File: src/rtl/shift_rotate_sequencer_if.sv
// Purpose: handshake/data bundle between the control unit and the shift/rotate sequencer.
// Latency: n/a (wires only).
// Backpressure: the master must hold off issuing while busy; start is ignored in RUN.
// Ports (master view): start, op[2:0], A, B, kill out; busy, done, R in.
interface shift_rotate_sequencer_if #(
    parameter int WIDTH = 32
);
    logic             start;
    logic [2:0]       op;
    logic [WIDTH-1:0] A;
    logic [WIDTH-1:0] B;
    logic             kill;
    logic             busy;
    logic             done;
    logic [WIDTH-1:0] R;

    modport master (
        output start, op, A, B, kill,
        input  busy, done, R
    );

    modport slave (
        input  start, op, A, B, kill,
        output busy, done, R
    );
endinterface

File: src/rtl/shift_rotate_sequencer.sv
// Purpose: multi-cycle SHR/SHRA/SHL/ROR/ROL of A by (B mod WIDTH), one bit position per clock.
// Latency: done is high in the cycle after accept edge t0 + M (M = 0..WIDTH-1).
// Backpressure: busy while running; start is only taken in IDLE/DONE, kill aborts at any edge.
// Ports: clock, reset (sync, active-high), sr (slave modport: start/op/A/B/kill in, busy/done/R out).
module shift_rotate_sequencer #(
    parameter int WIDTH   = 32,
    parameter int SHAMT_W = 5
) (
    input  logic                   clock,
    input  logic                   reset,
    shift_rotate_sequencer_if.slave sr
);
    localparam logic [1:0] S_IDLE = 2'd0;
    localparam logic [1:0] S_RUN  = 2'd1;
    localparam logic [1:0] S_DONE = 2'd2;

    localparam logic [2:0] OP_SHR  = 3'b000;
    localparam logic [2:0] OP_SHRA = 3'b001;
    localparam logic [2:0] OP_SHL  = 3'b010;
    localparam logic [2:0] OP_ROR  = 3'b011;
    localparam logic [2:0] OP_ROL  = 3'b100;

    logic [1:0]         state;
    logic [WIDTH-1:0]   work;
    logic [SHAMT_W-1:0] cnt;
    logic [2:0]         op_q;
    logic [WIDTH-1:0]   r_q;
    logic [WIDTH-1:0]   step;
    logic [SHAMT_W-1:0] amount;
    logic               pass_through;

    // Only the low SHAMT_W bits of B form the amount; the rest are don't-care.
    logic unused_b_hi;
    assign unused_b_hi = ^sr.B[WIDTH-1:SHAMT_W];

    assign amount       = sr.B[SHAMT_W-1:0];
    // Zero amount or an undefined opcode completes immediately with A unchanged.
    assign pass_through = (amount == '0) || (sr.op > OP_ROL);

    // One-bit step of the captured operation applied to the work register.
    always_comb begin
        step = work;
        case (op_q)
            OP_SHR:  step = {1'b0, work[WIDTH-1:1]};
            OP_SHRA: step = {work[WIDTH-1], work[WIDTH-1:1]};
            OP_SHL:  step = {work[WIDTH-2:0], 1'b0};
            OP_ROR:  step = {work[0], work[WIDTH-1:1]};
            OP_ROL:  step = {work[WIDTH-2:0], work[WIDTH-1]};
            default: step = work;
        endcase
    end

    always_ff @(posedge clock) begin
        if (reset) begin
            state <= S_IDLE;
            work  <= '0;
            cnt   <= '0;
            op_q  <= '0;
            r_q   <= '0;
        end else if (sr.kill) begin
            // Abort: drop whatever is in flight, keep the last published result.
            state <= S_IDLE;
        end else begin
            case (state)
                S_IDLE, S_DONE: begin
                    if (sr.start) begin
                        work <= sr.A;
                        cnt  <= amount;
                        op_q <= sr.op;
                        if (pass_through) begin
                            state <= S_DONE;
                            r_q   <= sr.A;
                        end else begin
                            state <= S_RUN;
                        end
                    end else begin
                        state <= S_IDLE;
                    end
                end
                S_RUN: begin
                    work <= step;
                    cnt  <= cnt - 1'b1;
                    if (cnt == SHAMT_W'(1)) begin
                        state <= S_DONE;
                        r_q   <= step;
                    end
                end
                default: state <= S_IDLE;
            endcase
        end
    end

    assign sr.busy = (state == S_RUN);
    assign sr.done = (state == S_DONE);
    assign sr.R    = r_q;
endmodule

File: src/flat_wrapper.sv
// flat-port wrapper written by rule: the top's interface ports become plain ports
module shift_rotate_sequencer_flat 
#(
    parameter int WIDTH   = 32,
    parameter int SHAMT_W = 5
)
  (clock, reset, sr_start, sr_op, sr_A, sr_B, sr_kill, sr_busy, sr_done, sr_R);
  shift_rotate_sequencer_if #(.WIDTH(WIDTH)) sr_i ();
  input  logic clock;
  input  logic reset;
  input wire logic [$bits(sr_i.start)-1:0] sr_start;
  input wire logic [$bits(sr_i.op)-1:0] sr_op;
  input wire logic [$bits(sr_i.A)-1:0] sr_A;
  input wire logic [$bits(sr_i.B)-1:0] sr_B;
  input wire logic [$bits(sr_i.kill)-1:0] sr_kill;
  output wire logic [$bits(sr_i.busy)-1:0] sr_busy;
  output wire logic [$bits(sr_i.done)-1:0] sr_done;
  output wire logic [$bits(sr_i.R)-1:0] sr_R;
  assign sr_i.start = sr_start;
  assign sr_i.op = sr_op;
  assign sr_i.A = sr_A;
  assign sr_i.B = sr_B;
  assign sr_i.kill = sr_kill;
  assign sr_busy = sr_i.busy;
  assign sr_done = sr_i.done;
  assign sr_R = sr_i.R;
  shift_rotate_sequencer #(.WIDTH(WIDTH), .SHAMT_W(SHAMT_W)) u_core (.clock(clock), .reset(reset), .sr(sr_i));
endmodule
File: config.mk
export PLATFORM = ihp-sg13g2
export DESIGN_NAME = shift_rotate_sequencer_flat
export DESIGN_NICKNAME = d
export VERILOG_FILES = /design/src/rtl/shift_rotate_sequencer_if.sv /design/src/rtl/shift_rotate_sequencer.sv /design/src/flat_wrapper.sv
export SDC_FILE = /design/constraint.sdc
export NUM_CORES = 1
export LEC_CHECK = 0
export BUFFER_PORTS_ARGS = -buffer_cell sg13g2_buf_2
export CAP_MARGIN = 20
export CORE_ASPECT_RATIO = 0.8
export CORE_MARGIN = 35
export CORE_UTILIZATION = 54
export DETAILED_ROUTE_END_ITERATION = 8
export HOLD_SLACK_MARGIN = 0.12
export PLACE_DENSITY = 0.92
export SLEW_MARGIN = 20
export SYNTH_ARGS = -nofsm -noshare
export SYNTH_HDL_FRONTEND = slang
export SYNTH_SLANG_ARGS = --single-unit
export TNS_END_PERCENT = 20
File: constraint.sdc
create_clock -name clock -period 1.6 [get_ports clock]
set_input_delay 0.32 -clock clock [delete_from_list [all_inputs] [get_ports clock]]
set_output_delay 0.32 -clock clock [all_outputs]
set_load 0.1 [all_outputs]
==> flow_metrics.tcl, run 1 <==
set metrics [dict create \
    status "finished with violations" \
    violations "fanout limit" \
    holdPathStages 3 \
    dr.first_iter.drc_count 351 \
    clkTransAtPathRegs_ns 0.03 \
    synth.top_cell.area_share 0.506 \
    cts_made_buffers 17 \
    clock_sinks 74 \
    design.core.area_um2 12600 \
    ys_top_cells_by_area "dfrbpq_1 51%, o21ai_1 8.2%, a21o_1 6.2%, nand3b_1 5.5%, a21oi_1 5.2%" \
    via_per_inst 6.26 \
    cap_violations 0 \
    critPathArrivalTime_ns 1.12 \
    rsz0062_at_grt "no" \
    fmax_ghz 0.696 \
    clk_latency_ns 0.33 \
    io_buffers 77 \
    power_density_nw_per_um2 501 \
    r2r_end "u_core.sr.R[20]$_SDFFE_PP0P_" \
    netlist_top_cells_count "74 x dfrbpq_1, 65 x o21ai_1, 42 x nand2_1" \
    hold_path.class "in2reg" \
    num_rows 26 \
    finalSetupViolCount 0 \
    synth_most_common_cell "dfrbpq_1" \
    drv_fanout 1 \
    setup_tns_ns 0 \
    multi_input_area_um2 3160 \
    ys.flop_type "dfrbpq_1" \
    drive_gt1_frac 0.163 \
    grt_pass1_vias 3799 \
    io_pins 105 \
    postSynthCellCount 441 \
    ff2ff_path_depth 6 \
    post-cts-setup-buffers 0 \
    htree_levels 4 \
    gp_congestion 0.535 \
    dpl_cell_area_um2 8430 \
    antenna_found_initial 0 \
    fp.dieH_um 173 \
    ys_types 29 \
    vias 3918 \
    drv_slew 0 \
    nets 693 \
    ys_seq_area_frac 0.506 \
    hold_path_end "u_core.op_q[1]$_SDFFE_PP0P_" \
    drc 0 \
    area_growth_pct 23.8 \
    cp_data_required_time_ns 1.28 \
    reg2reg_from "u_core.cnt[1]$_SDFFE_PP0P_" \
    tap_cells 0 \
    drtAntennaViolNets 0 \
    regArea_um2 3630 \
    clockBufferDepth 2 \
    finalHoldViolCount 0 \
    synth_area_um2 7160 \
    synth_top_cell_by_area "dfrbpq_1" \
    finalCriticalPeriod_ns 1.44 \
    grt_use_total 0.0666 \
    overflow 0 \
    fillers 593 \
    dp_hpwl_um 13900 \
    fin_cells 626 \
    worst_clock_skew_ns 0.00367 \
    die_x_um 199 \
    cp_max_fo 8 \
    post-route-cell-area_um2 8860 \
    first_pass_iters 5 \
    avgSynthCellArea_um2 16.2 \
    cp-start-kind "register" \
    start_util 0.566 \
    wl_per_cell_um 27.9 \
    r2r_setup_slack_ns 0.19 \
    slew_headroom 0.859 \
    ys_ff_latch 74 \
    grt_pass1_wl_um 26200 \
    placedCellCount 603 \
    wl_um 17500 \
    path_class "reg2out" \
    power.leakage_nw 290 \
    die-area_um2 34400 \
    vdd_drop_max_v 0.00463 \
    antenna_cells 0 \
    timing.final.crit_share 0.897 \
    worst_pin_slew_ns 0.353 \
    hold-worst-slack_ns 0.164 \
    hp-start "sr_op[1]" \
    cts_root_buffer "buf_4" \
    cts_tree "done" \
    finish.utilization 0.701 \
    endpoint_kind "output port" \
    grt_max_degree 17 \
    yosys_warnings 1 \
]
sequential cells by signal (all words and copies together) (netlist names):
register / count
u_core.cnt: 5
u_core.op_q: 3
u_core.work: 32
u_core.sr.R: 32
u_core.state: 2
worst max path at each step:
stage	cells after the start	to	start	slack [ns]
after detailed placement	7	u_core.sr.R[26]$_SDFFE_PP0P_	sr_B[2]	0.03
after CTS	4	sr_busy	u_core.state[0]$_SDFFE_PP0P_	0.03
after global routing	4	sr_busy	u_core.state[0]$_SDFFE_PP0P_	0.09
after floorplan	8	u_core.sr.R[10]$_SDFFE_PP0P_	sr_B[2]	0.31
final	4	sr_busy	u_core.state[0]$_SDFFE_PP0P_	0.16
after global placement	7	u_core.sr.R[24]$_SDFFE_PP0P_	sr_B[2]	0.1
cells in the final DEF, fill, tap and decap left out, drive strengths merged:
cell type	Yosys	routed
tiehi	1	74
nand3b	31	31
nand3	1	1
a21oi	42	42
a21o	35	35
a221oi	4	4
o21ai	65	65
dfrbpq	74	74
nor3	3	3
buf	38	144
or2	3	3
nor2	39	39
mux2	3	3
xor2	1	1
nor2b	4	4
nand4	1	1
or3	1	1
nand2	42	42
nand2b	7	7
nor4	3	3
and2	3	3
inv	6	12
a22oi	34	34
worst max-delay path, stage by stage (launching register included):
cell,delay (ns)
dfrbpq_1,0.22
nand2b_2,0.13
inv_4,0.07
buf_2,0.16
buf_4,0.21
metrics by stage:
step | worst slack [ns] | power (mW)
final | 0.164 | 4.44
after CTS | 0.0257 | 4.44
after detailed placement | 0.0321 | 3.18
after global routing | 0.0866 | 4.57
after global placement | 0.0986 | 3.16
after floorplan | 0.310 | 3.03
where the power goes:
part | total (mW) | switching, mW | internal, mW
Clock | 1.27 | 0.505 | 0.764
Combinational | 0.500 | 0.336 | 0.163
Sequential | 2.67 | 0.0540 | 2.62
final cells by class:
| class | instances | area share |
|---|---|---|
| repair buffers | 127 | 0.121 |
| clock inverters | 6 | 0.00369 |
| tie cells | 74 | 0.0606 |
| inverters | 6 | 0.00430 |
| multi-input cells | 322 | 0.357 |
| clock buffers | 17 | 0.0442 |
| flip-flops and latches | 74 | 0.409 |
layer usage:
layer	track usage	wire, um	up-vias
Metal1	-	-	1928
Metal2	0.170	9190	1813
Metal3	0.103	7380	175
Metal4	0	913	2
Metal5	0	14	-
logic make-up (layout without fill, tap and decap cells):
kind of cell / Yosys count / after routing / share of synthesized area
other: 1 / 74 / 0.00101
AND/OR/NAND/NOR: 138 / 138 / 0.173
AO/OA/AOI/OAI: 180 / 180 / 0.258
XOR/XNOR: 1 / 1 / 0.00203
buffers and inverters: 44 / 156 / 0.0517
multiplexers: 3 / 3 / 0.00760
flip-flops: 74 / 74 / 0.506
timing repair:
item / CTS / global route
resized for setup: 0 / 2
endpoints found under the setup margin: 0 / 1
hold buffers: 0 / 0
endpoints found under the hold margin: 0 / 0
(Power assumes the default switching activity.)
==> run 2, diff against run 1 <==
- ABC_AREA: default -> 1
- CORE_UTILIZATION: 54 -> 51
- PLACE_DENSITY: 0.92 -> 0.89
- clock period: 1.6 -> 1.27 ns (I/O delays scaled with it)
==> run 2 against run 1 <==
The run still ends with fanout limit unresolved. Global-route usage rose by 0.074 points. Critical path depth rose by 4. Synthesized cell count rose by 50%. Combinational power rose by 110%. Non-clock buffer count rose by 29. Largest cell class is now multi-input combinational cells.
==> flow_metrics.tcl, run 2 <==
set metrics [dict create \
    status "finished with violations" \
    violations "fanout limit" \
    finish.utilization 0.704 \
    grt_max_degree 17 \
    cap_violations 0 \
    groute.layer.metal4.usage 0.000881 \
    synthMuxAreaShare 0 \
    power.leakage_nw 377 \
    final_cell_mix "158 x nand2_1, 105 x a21oi_1, 92 x buf_2" \
    overflow 0 \
    io_buffers 77 \
    drive_gt1_frac 0.214 \
    cts_tree "done" \
    dp_hpwl_um 15700 \
    metal2_usage 0.170 \
    worst_pin_slew_ns 0.307 \
    fin_cells 870 \
    yosys.area_share.xor_xnor 0 \
    cp_max_fo 8 \
    fin_ws_ns 0.0186 \
    drc 0 \
    die-area_um2 39800 \
    ys.flop_type "dfrbpq_1" \
    synth.top_cell.area_share 0.425 \
    power_mw 7.22 \
    first_pass_iters 4 \
    wl_um 20700 \
    ys_ff_latch 74 \
    design.core.area_um2 15800 \
    synth_top_cell_by_area "dfrbpq_1" \
    vdd_drop_max_v 0.0371 \
    cp-start-kind "register" \
    multi_input_area_um2 4190 \
    rsz0062_at_grt "yes" \
    drv_fanout 1 \
    post-route-cell-area_um2 11200 \
    cts_root_buffer "buf_8" \
    clkTransAtPathRegs_ns 0.03 \
    critPathArrivalTime_ns 1.43 \
    postSynthCellCount 660 \
    area_growth_pct 30.9 \
    synth_area_um2 8520 \
    ys_seq_area_frac 0.425 \
    vias 4932 \
    busiest_layer "Metal2" \
    regArea_um2 3630 \
    ys_top_cells_by_area "dfrbpq_1 43%, nand2_1 14%, a21oi_1 11%, nor2_1 5.5%, nand2b_1 5.3%" \
    wl_per_cell_um 23.7 \
    setup_tns_ns 0 \
    finalHoldViolCount 0 \
    netlist_top_cells_count "163 x nand2_1, 105 x a21oi_1, 74 x dfrbpq_1" \
    synthSimpleGateAreaFrac 0.354 \
    placedCellCount 838 \
    antenna_cells 0 \
    hold_path.class "in2reg" \
    metal3_usage 0.105 \
    synth_comb_area_leader "simple AND/OR/NAND/NOR gates" \
    via_per_inst 5.67 \
    clk_latency_ns 0.29 \
    clockBufferDepth 2 \
    final_common_cell "nand2_1" \
    cts_made_buffers 17 \
    die_x_um 215 \
    grt_pass1_vias 4565 \
    yosys_warnings 1 \
    io_pins 105 \
    finalCriticalPeriod_ns 1.25 \
    place_ws_ns -0.00318 \
    drtAntennaViolNets 0 \
    drv_slew 0 \
    dr.first_iter.drc_count 377 \
    num_rows 29 \
    cp_data_required_time_ns 1.45 \
    fillers 745 \
    avgSynthCellArea_um2 12.9 \
    fmax_ghz 0.799 \
    endpoint_kind "register" \
    synth_most_common_cell "nand2_1" \
    fp.dieH_um 186 \
    dpl_cell_area_um2 10100 \
    start_util 0.538 \
    finalSetupViolCount 0 \
    worst_clock_skew_ns 0.00310 \
    hold-worst-slack_ns 0.185 \
    gp_congestion 0.513 \
    tap_cells 0 \
    ys_types 21 \
    power_density_nw_per_um2 647 \
    antenna_found_initial 0 \
    path_class "reg2reg" \
    htree_levels 4 \
    timing.final.crit_share 0.985 \
    clock_sinks 74 \
    grt_use_total 0.0673 \
    slew_headroom 0.877 \
    grt_pass1_wl_um 30700 \
    synth_compound_area_frac 0.132 \
    nets 937 \
]
run 2: cell families (layout without fill, tap and decap cells):
kind of cell           after synthesis  in the layout
and+or+nand+nor                    373            373
AOI/OAI and AO/OA                  123            123
buffers and inverters               89            226
DFF                                 74             74
other                                1             74
run 2: cell type report:
type	count	share of cell area
inverters	47	0.0236
clock inverters	6	0.00293
clock buffers	17	0.0672
repair buffers	156	0.157
tie cells	74	0.0482
flip-flops and latches	74	0.325
multi-input cells	496	0.376
run 2: report_power, final:
| part | switching [mW] | total, mW | internal (mW) |
|---|---|---|---|
| logic | 0.677 | 1.04 | 0.359 |
| clock network | 0.809 | 2.70 | 1.90 |
| registers | 0.0998 | 3.47 | 3.37 |
run 2: final timing paths:
check | from | cells past startpoint | slack, ns | endpoint
max | u_core.op_q[1]$_SDFFE_PP0P_ | 8 | 0.02 | u_core.sr.R[29]$_SDFFE_PP0P_
min | sr_op[2] | 3 | 0.18 | u_core.op_q[2]$_SDFFE_PP0P_
max reg2reg | u_core.op_q[1]$_SDFFE_PP0P_ | 8 | 0.02 | u_core.sr.R[29]$_SDFFE_PP0P_
min reg2reg | u_core.cnt[4]$_SDFFE_PP0P_ | 2 | 0.32 | u_core.cnt[4]$_SDFFE_PP0P_
run 2: repair_timing:
item / 4_1_cts / 5_1_grt
hold buffers: 2 / 0
pin swaps: 0 / 7
gates cloned: 0 / 0
endpoints found under the setup margin: 1 / 63
hold endpoints to repair: 3 / 0
gates resized for setup: 1 / 34
setup buffers: 0 / 7
run 2: critical path: stages, from the launching register on:
cell      delay (ns)
dfrbpq_1        0.24
nor2_2          0.09
buf_1           0.14
buf_1           0.18
nor3_1          0.07
nor2_1          0.08
nand3_1         0.16
a21oi_1         0.12
nor2_1          0.05
run 2: metal layers:
layer,wire (um),up-vias
Metal1,-,2502
Metal2,10600,2202
Metal3,8870,225
Metal4,1160,3
Metal5,9,-
==> run 3, diff against run 2 <==
- clock period: 1.27 -> 1.1 ns (I/O delays scaled with it)
==> run 3 against run 2 <==
Worst hold slack worse by 0.012 ns. Critical path depth up 1. First-iteration DRC count down 10%. The flow finishes with violations (fanout limit, setup timing). Via count up 5.3%. Routed wire length up 7.0%. Maximum frequency up 8.8%. Worst setup slack worse by 0.069 ns. Final cell count up 1.8%. Global-route usage up 0.39 points. Critical endpoint is now u_core.sr.R[11]$_SDFFE_PP0P_.
==> flow_metrics.tcl, run 3 (same netlist as run 2, synthesis figures left out) <==
set metrics [dict create \
    finalCriticalPeriod_ns 1.15 \
    tap_cells 0 \
    fillers 690 \
    grt_pass1_vias 4903 \
    timing.final.crit_share 1.05 \
    fp.dieH_um 186 \
    io_buffers 77 \
    clkTransAtPathRegs_ns 0.03 \
    via_per_inst 5.86 \
    dpl_cell_area_um2 10300 \
    num_rows 29 \
    first_pass_iters 5 \
    cts_tree "done" \
    antenna_cells 0 \
    htree_levels 4 \
    dr.first_iter.drc_count 339 \
    clock_sinks 74 \
    clk_latency_ns 0.30 \
    clockBufferDepth 2 \
    power_density_nw_per_um2 726 \
    drv_fanout 1 \
    cts_made_buffers 17 \
    overflow 0 \
    drtAntennaViolNets 0 \
    path_class "reg2reg" \
    slew_headroom 0.895 \
    nets 953 \
    regArea_um2 3630 \
    rsz0062_at_grt "yes" \
    drv_slew 0 \
    design.core.area_um2 15800 \
    multi_input_area_um2 4380 \
    power.leakage_nw 359 \
    cts_root_buffer "buf_8" \
    gp_congestion 0.524 \
    vdd_drop_max_v 0.0122 \
    die_x_um 215 \
    p_switching_mw 1.90 \
    final_cell_mix "146 x nand2_1, 99 x buf_2, 84 x a21oi_1" \
    internal_power_mw 6.58 \
    hold_path.class "in2reg" \
    metal3_usage 0.0995 \
    combPwrFrac 0.157 \
    grt_max_degree 17 \
    vias 5195 \
    fin_cells 886 \
    metal2_usage 0.190 \
    groute.layer.metal4.usage 0.00583 \
    start_util 0.538 \
    grt_pass1_wl_um 32700 \
    area_growth_pct 37.1 \
    drc 0 \
    clkPwrFrac 0.369 \
    grt_use_total 0.0712 \
    die-area_um2 39800 \
    fmax_ghz 0.869 \
    cap_violations 0 \
    io_pins 105 \
    finalSetupViolCount 13 \
    power_frac_seq 0.474 \
    busiest_layer "Metal2" \
    status "finished with violations" \
    final_common_cell "nand2_1" \
    cp-start-kind "register" \
    drive_gt1_frac 0.272 \
    violations "fanout limit, setup timing" \
    critPathArrivalTime_ns 1.32 \
    post-route-cell-area_um2 11700 \
    fin_ws_ns -0.0506 \
    worst_clock_skew_ns 0.00915 \
    finalHoldViolCount 0 \
    wl_per_cell_um 25.0 \
    wl_um 22100 \
    endpoint_kind "register" \
    worst_pin_slew_ns 0.263 \
    placedCellCount 851 \
    cp_data_required_time_ns 1.27 \
    antenna_found_initial 0 \
    dp_hpwl_um 16200 \
    swShare 0.224 \
    power_mw 8.48 \
    cp_max_fo 6 \
]
run 3: cell count changes in the layout (fill, tap and decap cells not counted), sizes merged:
cell	previous run	this run
buf	171	187
run 3: routing by layer:
metal / wire length [um] / part of all wire
Metal2: 11800 / 0.53
Metal3: 8450 / 0.38
Metal4: 1880 / 0.085
Metal5: 5 / 0.00023
run 3: what timing repair did:
| item | in CTS | in global routing |
|---|---|---|
| hold buffers | 2 | 0 |
| endpoints found under the hold margin | 3 | 0 |
| resized for setup | 26 | 68 |
| pin swaps | 5 | 8 |
| endpoints found under the setup margin | 61 | 66 |
| setup buffers | 9 | 1 |
run 3: final timing paths:
path                                                   start                            to  slack [ns]  depth (start not counted)
worst min register to register  u_core.work[17]$_SDFFE_PP0P_  u_core.work[17]$_SDFFE_PP0P_        0.34                          2
worst min-delay path                                sr_start  u_core.state[0]$_SDFFE_PP0P_        0.17                          3
worst max-delay path             u_core.op_q[1]$_SDFFE_PP0P_  u_core.sr.R[11]$_SDFFE_PP0P_       -0.05                          9
worst max register to register   u_core.op_q[1]$_SDFFE_PP0P_  u_core.sr.R[11]$_SDFFE_PP0P_       -0.05                          9
run 3: final cells by class:
cell class | count | share of cell area
clock buffers | 17 | 0.0641
clock inverters | 6 | 0.00280
inverters | 47 | 0.0224
multi-input cells | 496 | 0.375
flip-flops and latches | 74 | 0.311
tie cells | 74 | 0.0460
repair buffers | 172 | 0.179
run 3: power by group through the flow:
stage	Clock (mW)	Combinational [mW]	Sequential (mW)
after global routing	3.27	1.43	4.03
after CTS	3.17	1.23	4.01
final	3.13	1.33	4.02
after floorplan	0	0.565	4.25
after global placement	0	1.13	4.02
after detailed placement	0	1.17	4.03
run 3: metrics by stage:
step                setup TNS [ns]  setup slack [ns]  utilization  hold WS [ns]
floorplan                        0            0.0740            -         0.279
global placement            -0.189           -0.0301        0.648         0.303
detailed placement           -1.55           -0.0680        0.648         0.320
CTS                      -0.000734         -0.000734        0.714         0.131
global route                 -2.68            -0.129        0.738         0.177
finish                      -0.236           -0.0506        0.738         0.173
run 3: worst max-delay path: stages, from the launching register on:
cell	delay, ns
dfrbpq_2	0.21
nor2_2	0.11
nor2_2	0.08
buf_4	0.10
buf_8	0.08
nand2_1	0.03
nor2b_1	0.10
nand2_1	0.12
a21oi_1	0.13
nor2_2	0.06
